--- src/rtl/paddle_if.sv ---
// Button, hold and paddle-position signals between the player input stage and the ball logic.
interface paddle_if;
  logic       btn_up;
  logic       btn_down;
  logic       hold;
  logic [8:0] player1;
  logic [8:0] player2;
  logic [8:0] player3;
  logic       moved;
  logic       at_limit;

  modport master (
    output btn_up, btn_down, hold,
    input  player1, player2, player3, moved, at_limit
  );

  modport slave (
    input  btn_up, btn_down, hold,
    output player1, player2, player3, moved, at_limit
  );
endinterface

--- src/rtl/paddle_ctrl.sv ---
// Turns raw up/down buttons into a 3-cell vertical paddle on the player column.
// Repeat FSM, one per button (index 0 = up, 1 = down):
//   state     | meaning
//   ST_IDLE   | debounced button low, waiting for a press
//   ST_DELAY  | first step issued, waiting REPEAT_DELAY before auto-repeat
//   ST_REPEAT | auto-repeating, one step every REPEAT_RATE cycles
module paddle_ctrl #(
  parameter logic [15:0] DEBOUNCE_CYCLES = 16'd50000,
  parameter logic [23:0] REPEAT_DELAY    = 24'd5000000,
  parameter logic [23:0] REPEAT_RATE     = 24'd2500000,
  parameter logic [3:0]  RESET_ROW       = 4'd4
) (
  input  logic     clk,
  input  logic     reset,
  paddle_if.slave  pif
);

  typedef enum logic [1:0] {ST_IDLE, ST_DELAY, ST_REPEAT} rpt_state_e;

  logic [1:0]  sync1_q, sync1_d;
  logic [1:0]  sync2_q, sync2_d;
  logic [1:0]  deb_q, deb_d;
  logic [15:0] deb_cnt_q [2];
  logic [15:0] deb_cnt_d [2];
  logic [23:0] tmr_q [2];
  logic [23:0] tmr_d [2];
  rpt_state_e  st_q [2];
  rpt_state_e  st_d [2];
  logic [1:0]  req;
  logic        step_up_q, step_up_d;
  logic        step_dn_q, step_dn_d;
  logic [3:0]  row_q, row_d;
  logic        moved_q, moved_d;

  always_comb begin
    sync1_d = {pif.btn_down, pif.btn_up};
    sync2_d = sync1_q;
    deb_d   = deb_q;
    req     = '0;
    for (int i = 0; i < 2; i++) begin
      deb_cnt_d[i] = '0;
      if (sync2_q[i] != deb_q[i]) begin
        if (deb_cnt_q[i] == DEBOUNCE_CYCLES - 16'd1) deb_d[i] = sync2_q[i];
        else                                         deb_cnt_d[i] = deb_cnt_q[i] + 16'd1;
      end

      tmr_d[i] = '0;
      st_d[i]  = st_q[i];
      if (!deb_q[i]) begin
        st_d[i] = ST_IDLE;
      end else begin
        case (st_q[i])
          ST_IDLE: begin
            st_d[i] = ST_DELAY;
            req[i]  = 1'b1;
          end
          ST_DELAY: begin
            if (tmr_q[i] == REPEAT_DELAY - 24'd1) begin
              st_d[i] = ST_REPEAT;
              req[i]  = 1'b1;
            end else begin
              tmr_d[i] = tmr_q[i] + 24'd1;
            end
          end
          ST_REPEAT: begin
            if (tmr_q[i] == REPEAT_RATE - 24'd1) req[i]   = 1'b1;
            else                                 tmr_d[i] = tmr_q[i] + 24'd1;
          end
          default: st_d[i] = ST_IDLE;
        endcase
      end
    end

    // Simultaneous requests cancel; both buttons held or hold=1 drop the step entirely.
    step_up_d = req[0] & ~req[1] & ~(&deb_q) & ~pif.hold;
    step_dn_d = req[1] & ~req[0] & ~(&deb_q) & ~pif.hold;

    row_d   = row_q;
    moved_d = 1'b0;
    if (step_up_q && row_q != 4'd8) begin
      row_d   = row_q + 4'd1;
      moved_d = 1'b1;
    end else if (step_dn_q && row_q != 4'd1) begin
      row_d   = row_q - 4'd1;
      moved_d = 1'b1;
    end
  end

  always_ff @(posedge clk) begin
    if (reset) begin
      sync1_q   <= '0;
      sync2_q   <= '0;
      deb_q     <= '0;
      step_up_q <= 1'b0;
      step_dn_q <= 1'b0;
      row_q     <= RESET_ROW;
      moved_q   <= 1'b0;
      for (int i = 0; i < 2; i++) begin
        deb_cnt_q[i] <= '0;
        tmr_q[i]     <= '0;
        st_q[i]      <= ST_IDLE;
      end
    end else begin
      sync1_q   <= sync1_d;
      sync2_q   <= sync2_d;
      deb_q     <= deb_d;
      step_up_q <= step_up_d;
      step_dn_q <= step_dn_d;
      row_q     <= row_d;
      moved_q   <= moved_d;
      for (int i = 0; i < 2; i++) begin
        deb_cnt_q[i] <= deb_cnt_d[i];
        tmr_q[i]     <= tmr_d[i];
        st_q[i]      <= st_d[i];
      end
    end
  end

  assign pif.player1  = {5'b0, row_q} * 9'd30;
  assign pif.player2  = ({5'b0, row_q} + 9'd1) * 9'd30;
  assign pif.player3  = ({5'b0, row_q} + 9'd2) * 9'd30;
  assign pif.moved    = moved_q;
  assign pif.at_limit = (row_q == 4'd1) || (row_q == 4'd8);

endmodule

--- src/flat_wrapper.sv ---
// flat-port wrapper written by rule: the top's interface ports become plain ports
module paddle_ctrl_flat 
#(
  parameter logic [15:0] DEBOUNCE_CYCLES = 16'd50000,
  parameter logic [23:0] REPEAT_DELAY    = 24'd5000000,
  parameter logic [23:0] REPEAT_RATE     = 24'd2500000,
  parameter logic [3:0]  RESET_ROW       = 4'd4
)
  (clk, reset, pif_btn_up, pif_btn_down, pif_hold, pif_player1, pif_player2, pif_player3, pif_moved, pif_at_limit);
  paddle_if pif_i ();
  input  logic clk;
  input  logic reset;
  input wire logic [$bits(pif_i.btn_up)-1:0] pif_btn_up;
  input wire logic [$bits(pif_i.btn_down)-1:0] pif_btn_down;
  input wire logic [$bits(pif_i.hold)-1:0] pif_hold;
  output wire logic [$bits(pif_i.player1)-1:0] pif_player1;
  output wire logic [$bits(pif_i.player2)-1:0] pif_player2;
  output wire logic [$bits(pif_i.player3)-1:0] pif_player3;
  output wire logic [$bits(pif_i.moved)-1:0] pif_moved;
  output wire logic [$bits(pif_i.at_limit)-1:0] pif_at_limit;
  assign pif_i.btn_up = pif_btn_up;
  assign pif_i.btn_down = pif_btn_down;
  assign pif_i.hold = pif_hold;
  assign pif_player1 = pif_i.player1;
  assign pif_player2 = pif_i.player2;
  assign pif_player3 = pif_i.player3;
  assign pif_moved = pif_i.moved;
  assign pif_at_limit = pif_i.at_limit;
  paddle_ctrl #(.DEBOUNCE_CYCLES(DEBOUNCE_CYCLES), .REPEAT_DELAY(REPEAT_DELAY), .REPEAT_RATE(REPEAT_RATE), .RESET_ROW(RESET_ROW)) u_core (.clk(clk), .reset(reset), .pif(pif_i));
endmodule
--- config.mk ---
export PLATFORM = ihp-sg13g2
export DESIGN_NAME = paddle_ctrl_flat
export DESIGN_NICKNAME = d
export VERILOG_FILES = /design/src/rtl/paddle_if.sv /design/src/rtl/paddle_ctrl.sv /design/src/flat_wrapper.sv
export SDC_FILE = /design/constraint.sdc
export NUM_CORES = 1
export LEC_CHECK = 0
export BUFFER_PORTS_ARGS = -buffer_cell sg13g2_buf_2
export CORE_MARGIN = 20
export CORE_UTILIZATION = 45
export DETAILED_ROUTE_END_ITERATION = 8
export SLEW_MARGIN = 20
export SYNTH_ARGS = -nofsm -noshare
export SYNTH_HDL_FRONTEND = slang
export SYNTH_SLANG_ARGS = --single-unit
--- constraint.sdc ---
create_clock -name clk -period 3.49 [get_ports clk]
set_input_delay 0 -clock clk [delete_from_list [all_inputs] [get_ports clk]]
set_output_delay 0 -clock clk [all_outputs]
set_load 0.005 [all_outputs]
==> results_dict.tcl, run 1 <==
set metrics [dict create \
    synth_cells 583 \
    vdd_drop_max_mv 3.15 \
    htree_levels 4 \
    violations "max-fanout violations" \
    io_buffer_count 30 \
    whs_ns 0.233 \
    grt_pass1_vias 3912 \
    crit_required_ns 3.65 \
    final_common_cell "nor2_1" \
    die_w_um 186 \
    drv_fanout 1 \
    hold_path_class "in2reg" \
    holdBufCountCts 4 \
    end_kind "flip-flop" \
    hold_viol 0 \
    num_vias 3932 \
    layout_common_cells "nor2_1, dfrbpq_1, tiehi" \
    max_cap_viol_count 0 \
    clock_latency_ns 0.29 \
    dp_hpwl_um 10600 \
    wl_metal3_um 6150 \
    via_per_inst 5.46 \
    fmax_mhz 676 \
    drtAntennaViolNets 0 \
    syn_area_per_cell_sq_um 16.4 \
    comb_power_share 0.009 \
    grt_pass1_wl_um 22800 \
    p_leak_uw 0.621 \
    syn_to_final_growth_pct 16.8 \
    num_rows 37 \
    status "finished with violations" \
    rrSetupSlack_ns 2.01 \
    startpoint_type "flip-flop" \
    clock_power_share 0.404 \
    final_layout_size_suffix_gt1_frac 0.0736 \
    initialDrtViolationCount 199 \
    ys_warn_count 1 \
    cts_tree "done" \
    cts_buffers 17 \
    crit_type "reg2reg" \
    fp.dieH_um 186 \
    power.net_switching_uw 355 \
    gp_congestion 0.463 \
    routed_wl_um 13800 \
    postCtsResizedCells 0 \
    fillCellCount 1120 \
    clockRootBuffer "buf_8" \
    drtPass1Iterations 4 \
    p_sw_frac 0.138 \
    routedLengthmetal2_um 7390 \
    dieArea_sq_um 34500 \
    nNetsFinal 712 \
    clockBufferDepth 2 \
    start_util 0.470 \
    worst_ep_arrival_time_ns 1.64 \
    fin_crit_ns 1.48 \
    layout_setup_ws_ns 2.01 \
    track_usage 0.0565 \
    clk_pin_slew_ns 0.03 \
    finalSetupViolations 0 \
    num_antenna_cells 0 \
    ff_latch_area_sq_um 4750 \
    grt.overflow.total 0 \
    tightest_slew_ns 0.396 \
    pwr-share-seq 0.587 \
    clock_sinks 97 \
    post-cts-setup-buffer-count 0 \
    tns_ns 0 \
    cellPowerDensity_nw_per_um2 230 \
    wl_metal4_um 302 \
    synth_seq_cells 97 \
    pin_count 34 \
    n_tap_cell 0 \
    grt_max_degree 17 \
    multiInputGateArea_sq_um 4270 \
    synth_cell_types 35 \
    p_int_uw 2210 \
    rsz0062_at_grt "no" \
    drc_errors 0 \
    ys_seq_area_frac 0.497 \
    path_max_fanout 6 \
    drv_slew 0 \
    fin_util 0.549 \
    slew-limit-headroom 0.842 \
    fin_skew_ns 0.00297 \
    core-area_sq_um 20300 \
    antenna_found_initial 0 \
    pre_cts_ws_ns 1.99 \
    fin_crit_sh 0.424 \
    syn-cell-area_sq_um 9560 \
    routedWlPerCell_um 19.2 \
    ys.flop_type "dfrbpq_1" \
]
-- layout make-up --
cell class / count / share of cell area
flip-flops and latches: 97 / 0.425
multi-input cells: 417 / 0.383
clock buffers: 17 / 0.0671
tie cells: 100 / 0.0650
repair buffers: 52 / 0.0419
inverters: 22 / 0.0107
clock inverters: 15 / 0.00731
-- state kept, by name, summed over array words and instances, names as in the netlist --
name / count
u_core.step_up_q: 1
u_core.tmr_q: 48
u_core.sync2_q: 2
u_core.sync1_q: 2
u_core.step_dn_q: 1
u_core.deb_q: 2
u_core.st_q: 4
u_core.row_q: 4
u_core.pif.moved: 1
u_core.deb_cnt_q: 32
-- power groups by stage --
| stage | clock, uW | combinational [uW] | sequential [uW] |
|---|---|---|---|
| after global placement | 0 | 19.0 | 1520 |
| after CTS | 1060 | 22.0 | 1510 |
| after floorplan | 0 | 16.7 | 1520 |
| final | 1040 | 23.7 | 1510 |
| after detailed placement | 0 | 19.2 | 1520 |
| after global routing | 1100 | 27.8 | 1510 |
-- kinds of logic after synthesis --
logic type,count (synthesis),share of synthesized area
AOI/OAI and AO/OA,31,0.0332
xor gates and xnor gates,85,0.129
buffers and inverters,67,0.0545
DFF,97,0.497
muxes,2,0.00380
other,2,0.00152
and+or+nand+nor,299,0.281
-- layer usage --
layer / global-route usage / part of all wire
Metal2: 0.145 / 0.53
Metal3: 0.0869 / 0.44
Metal4: 0.000525 / 0.022
Metal5: 0 / 0
-- worst max-delay path: stages, from the launching register on --
cell      delay [ns]
dfrbpq_1        0.23
and4_1          0.21
and3_1          0.17
nand4_1         0.27
o21ai_1         0.38
nor2_1          0.10
-- Yosys cell counts, types with 7 or more instances --
master / number / share of area
o21ai_1: 7 / 0.0066
nor2b_1: 11 / 0.010
buf_1: 34 / 0.026
nor3_1: 18 / 0.017
inv_1: 22 / 0.013
nor2_1: 102 / 0.077
nand4_1: 30 / 0.034
xnor2_1: 40 / 0.061
a21oi_1: 13 / 0.012
nand3_1: 25 / 0.024
dfrbpq_1: 97 / 0.50
nor4_1: 13 / 0.015
xor2_1: 45 / 0.068
and2_1: 16 / 0.015
and4_1: 8 / 0.012
a21o_1: 7 / 0.0093
nand2b_1: 15 / 0.014
nand2_1: 36 / 0.027
-- worst paths after layout --
path | from | to | cells after the start
worst max-delay path | u_core.tmr_q[0][25] | u_core.tmr_q[0][30] | 5
worst max register to register | u_core.tmr_q[0][25] | u_core.tmr_q[0][30] | 5
worst min register to register | u_core.sync1_q[0] | u_core.sync2_q[0] | 1
worst min-delay path | pif_btn_down | u_core.sync1_q[1] | 3
-- stage by stage --
| stage | std cells | power [uW] | instance area, sq um |
|---|---|---|---|
| after floorplan | 681 | 1540 | 10300 |
| after global placement | 684 | 1540 | 10300 |
| after detailed placement | 684 | 1540 | 10300 |
| after CTS | 720 | 2590 | 11200 |
| after global routing | 720 | 2630 | 11200 |
| final | 720 | 2570 | 11200 |
(Power assumes the default switching activity.)
==> run 2: changes to the inputs <==
==> constraint.sdc (replaced) <==
create_clock -name clk -period 1.5 [get_ports clk]
set_input_delay 0 -clock clk [delete_from_list [all_inputs] [get_ports clk]]
set_output_delay 0 -clock clk [all_outputs]
set_load 0.005 [all_outputs]
==> results_dict.tcl, run 2 (same netlist as run 1, synthesis figures left out) <==
set metrics [dict create \
    io_buffer_count 30 \
    worst_path_largest_cell_delay_ns 0.35 \
    n_tap_cell 0 \
    multiInputGateArea_sq_um 4270 \
    track_usage 0.0579 \
    grt.overflow.total 0 \
    reg_top3 "u_core.tmr_q: 48 flops, u_core.deb_cnt_q: 32 flops" \
    antenna_found_initial 0 \
    routedWlPerCell_um 19.4 \
    drv_fanout 1 \
    clockBufferDepth 2 \
    drc_errors 0 \
    worst_ep_arrival_time_ns 1.53 \
    fp.dieH_um 186 \
    tns_ns 0 \
    largest-register "u_core.tmr_q" \
    r2r-start "u_core.tmr_q[0][0]" \
    clock_sinks 97 \
    fin_skew_ns 0.00758 \
    pin_count 34 \
    startpoint "u_core.tmr_q[0][0]" \
    hp-start "pif_btn_up" \
    htree_levels 4 \
    rsz0062_at_grt "no" \
    routed_wl_um 14200 \
    clk_pin_slew_ns 0.03 \
    p_leak_uw 0.612 \
    tightest_slew_ns 0.318 \
    drtPass1Iterations 4 \
    fin_crit_ns 1.35 \
    layout_common_cells "nor2_1, dfrbpq_1, tiehi" \
    syn_to_final_growth_pct 18.0 \
    nNetsFinal 724 \
    path_max_fanout 6 \
    cts_tree "done" \
    grt_max_degree 17 \
    fmax_mhz 742 \
    drv_slew 0 \
    ff_latch_area_sq_um 4750 \
    clock_latency_ns 0.30 \
    gp_congestion 0.462 \
    core-area_sq_um 20300 \
    cp_cell_sequence "nand4_1 > nor4_2 > buf_1 > nand2_1 > xnor2_1 > nor2_1" \
    dp_hpwl_um 10700 \
    initialDrtViolationCount 204 \
    grt_pass1_wl_um 23600 \
    status "finished with violations" \
    max_cap_viol_count 0 \
    dieArea_sq_um 34500 \
    postCtsResizedCells 0 \
    num_rows 37 \
    largest_reg_flops 48 \
    slew-limit-headroom 0.873 \
    final_layout_size_suffix_gt1_frac 0.0765 \
    layout.cells.non_filler 732 \
    violations "max-fanout violations" \
    finalSetupViolations 0 \
    fillCellCount 1142 \
    startpoint_type "flip-flop" \
    crit_type "reg2reg" \
    fin_crit_sh 0.898 \
    num_antenna_cells 0 \
    vdd_drop_max_mv 16.2 \
    die_w_um 186 \
    start_util 0.470 \
    fin_util 0.555 \
    cellPowerDensity_nw_per_um2 531 \
    hold_path_class "in2reg" \
    slowest_stage "nor4_2" \
    final_common_cell "nor2_1" \
    dp.cells 693 \
    via_per_inst 5.45 \
    num_vias 3993 \
    hold_viol 0 \
    drtAntennaViolNets 0 \
    end_kind "flip-flop" \
    clockRootBuffer "buf_8" \
    grt_pass1_vias 4090 \
    cts_buffers 17 \
    crit_required_ns 1.68 \
]
run 2: cell count changes in the layout (fill, tap and decap cells not counted), sizes merged:
cell         previous run  this run
buf                    65        76
dlygate4sd3             4         5
run 2: final cells by class:
cell class                      instances  share of cell area
Clock buffer                           17              0.0664
Timing Repair Buffer                   64              0.0518
Multi-Input combinational cell        417               0.379
Sequential cell                        97               0.421
Clock inverter                         15             0.00723
Inverter                               22              0.0106
Tie cell                              100              0.0643
run 2: metal layers:
layer,vias up,wire [um],track usage,part of all wire
Metal2,1744,7640,0.146,0.54
Metal1,2183,-,-,-
Metal4,0,229,0,0.016
Metal5,-,0,0,0
Metal3,66,6350,0.0914,0.45
run 2: final timing paths:
path	cells after the start	end	slack, ns
worst max-delay path	6	u_core.tmr_q[0][12]	0.15
worst max register to register	6	u_core.tmr_q[0][12]	0.15
worst min register to register	1	u_core.sync2_q[0]	0.26
worst min-delay path	3	u_core.sync1_q[0]	0.23
run 2: critical path: cells and delay by family, from the launching register on:
| kind | cells | cell delay, ns |
|---|---|---|
| xor+xnor | 1 | 0.12 |
| buf+inv | 1 | 0.18 |
| simple gates | 4 | 0.71 |
| flops | 1 | 0.23 |
run 2: stage by stage:
step | hold slack [ns] | setup slack (ns) | area, sq um | total power [uW]
6_report | 0.232 | 0.153 | 11300 | 5990
5_1_grt | 0.215 | 0.0275 | 11300 | 6150
4_1_cts | 0.215 | 0.123 | 11300 | 6040
3_5_place_dp | 0.157 | 0.147 | 10400 | 3580
3_3_place_gp | 0.158 | 0.178 | 10400 | 3580
2_1_floorplan | 0.0901 | 0.277 | 10300 | 3580
run 2: what timing repair did:
| item | CTS | global route |
|---|---|---|
| endpoints found under the hold margin | 5 | 0 |
| setup buffers | 0 | 2 |
| endpoints found under the setup margin | 0 | 2 |
| hold buffers | 5 | 0 |
run 2: where the power goes:
group / switching, uW / internal [uW] / total, uW
Combinational: 40.1 / 17.3 / 57.4
Sequential: 2.34 / 3500 / 3510
Clock: 799 / 1630 / 2430
Total: 842 / 5150 / 5990
==> run 3: changes to the inputs <==
--- a/config.mk
+++ b/config.mk
@@ -9,6 +9,7 @@
 export CORE_MARGIN = 20
 export CORE_UTILIZATION = 45
 export DETAILED_ROUTE_END_ITERATION = 8
+export PLACE_DENSITY_LB_ADDON = 0.12
 export SLEW_MARGIN = 20
 export SYNTH_ARGS = -nofsm -noshare
 export SYNTH_HDL_FRONTEND = slang
==> results_dict.tcl, run 3 (same netlist as run 1, synthesis figures left out) <==
set metrics [dict create \
    status "finished with violations" \
    violations "max-fanout violations" \
    largest-register "u_core.tmr_q" \
    whs_endpoint "u_core.sync2_q[0]" \
    dp_hpwl_um 11000 \
    track_usage 0.0598 \
    path_delay_family "simple AND/OR/NAND/NOR gates" \
    fin_skew_ns 0.00804 \
    final_layout_size_suffix_gt1_frac 0.0762 \
    fillCellCount 1120 \
    finalSetupViolations 0 \
    core-area_sq_um 20300 \
    pin_count 34 \
    fp.dieH_um 186 \
    clk_pin_slew_ns 0.03 \
    routedLengthmetal2_um 7610 \
    slew-limit-headroom 0.856 \
    max_cap_viol_count 0 \
    drtPass1Iterations 4 \
    hold_depth 3 \
    htree_levels 4 \
    end_kind "flip-flop" \
    r2r-start "u_core.tmr_q[0][1]" \
    regToRegEndpoint "u_core.tmr_q[0][10]" \
    tightest_slew_ns 0.361 \
    via_per_inst 5.38 \
    clock_latency_ns 0.30 \
    use_metal3 0.0968 \
    fin_crit_sh 0.916 \
    die_w_um 186 \
    grtUsagemetal2 0.148 \
    reg_top3 "u_core.tmr_q: 48 flops, u_core.deb_cnt_q: 32 flops" \
    antenna_found_initial 0 \
    dieArea_sq_um 34500 \
    clockRootBuffer "buf_8" \
    start_util 0.470 \
    grt.overflow.total 0 \
    hold_viol 0 \
    num_antenna_cells 0 \
    final_common_cell "nor2_1" \
    grt_pass1_vias 4146 \
    io_buffer_count 30 \
    routed_wl_um 14400 \
    postCtsResizedCells 0 \
    initialDrtViolationCount 138 \
    fmax_mhz 728 \
    worst_ep_arrival_time_ns 1.54 \
    cellPowerDensity_nw_per_um2 529 \
    nNetsFinal 727 \
    largest_reg_flops 48 \
    crit_required_ns 1.67 \
    fin_util 0.556 \
    drc_errors 0 \
    worst-path-buf-inv 0 \
    worst-r2r-cell-count 5 \
    drv_fanout 1 \
    slowest_stage "nand4_1" \
    num_vias 3957 \
    fin_crit_ns 1.37 \
    hp-start "reset" \
    use_metal4 0 \
    vdd_drop_max_mv 9.56 \
    n_tap_cell 0 \
    grt_max_degree 17 \
    clock_sinks 97 \
    clockBufferDepth 2 \
    num_rows 37 \
    grt_pass1_wl_um 24200 \
    routedWlPerCell_um 19.5 \
    cts_buffers 17 \
    p_leak_uw 0.612 \
    startpoint_type "flip-flop" \
    hold_path_class "in2reg" \
    syn_to_final_growth_pct 18.3 \
    wl_metal4_um 190 \
    drv_slew 0 \
    drtAntennaViolNets 0 \
    tns_ns 0 \
    gp_congestion 0.458 \
    layout_common_cells "nor2_1, dfrbpq_1, tiehi" \
    cp_cell_sequence "nand4_1 > or2_2 > or4_1 > a22oi_1 > nor2_1" \
    path_max_fanout 6 \
    rrSetupSlack_ns 0.13 \
    cts_tree "done" \
    wl_metal3_um 6550 \
    top_usage_layer "Metal2" \
    worst_path_largest_cell_delay_ns 0.26 \
    crit_type "reg2reg" \
    rsz0062_at_grt "no" \
]
-- run 3: cell count changes in the layout (fill, tap and decap cells not counted), sizes merged --
cell / change
buf: +3
-- run 3: what timing repair did --
item / in CTS / in global routing
hold buffers: 5 / 0
hold endpoints to repair: 6 / 0
endpoints found under the setup margin: 0 / 3
setup buffers: 0 / 2
-- run 3: how the worst max path moves through the flow --
stage                       startpoint                  end  slack [ns]  depth (start not counted)
finish              u_core.tmr_q[0][1]  u_core.tmr_q[0][10]        0.13                          5
global route        u_core.tmr_q[0][1]  u_core.tmr_q[0][17]        0.02                          5
CTS                 u_core.tmr_q[0][1]  u_core.tmr_q[0][18]        0.09                          5
detailed placement  u_core.tmr_q[0][1]  u_core.tmr_q[0][18]        0.09                          5
global placement    u_core.tmr_q[0][0]  u_core.tmr_q[0][18]        0.17                          5
floorplan           u_core.tmr_q[0][0]  u_core.tmr_q[0][18]        0.28                          6
-- run 3: worst min-delay path: stages --
cell and delay [ns]:
dlygate4sd3_1 0.34, buf_2 0.11, nor2b_1 0.04
-- run 3: power breakdown --
group          internal [uW]  switching [uW]
clock                   1630             795
sequential              3500            2.44
combinational           17.2            40.6
total                   5150             838
-- run 3: cell type report --
| cell class | count | area (sq um) | share of cell area |
|---|---|---|---|
| clock buffers | 17 | 749 | 0.0663 |
| clock inverters | 15 | 81.6 | 0.00722 |
| inverters | 22 | 120 | 0.0106 |
| multi-input cells | 417 | 4270 | 0.378 |
| flip-flops and latches | 97 | 4750 | 0.420 |
| tie cells | 100 | 726 | 0.0642 |
| repair buffers | 67 | 606 | 0.0536 |
-- run 3: through the flow --
| step | total power [uW] | cell area [sq um] | instances | hold WS, ns | worst slack, ns |
|---|---|---|---|---|---|
| final | 5980 | 11300 | 735 | 0.240 | 0.126 |
| after global routing | 6160 | 11300 | 735 | 0.228 | 0.0218 |
| after CTS | 6040 | 11300 | 733 | 0.227 | 0.0888 |
| after detailed placement | 3580 | 10400 | 696 | 0.156 | 0.0898 |
| after global placement | 3580 | 10400 | 696 | 0.157 | 0.166 |
| after floorplan | 3580 | 10300 | 681 | 0.0901 | 0.277 |
-- run 3: layer usage --
| layer | part of all wire | vias up |
|---|---|---|
| Metal2 | 0.53 | 1723 |
| Metal4 | 0.013 | 2 |
| Metal5 | 0.00028 | - |
| Metal1 | - | 2188 |
| Metal3 | 0.46 | 44 |
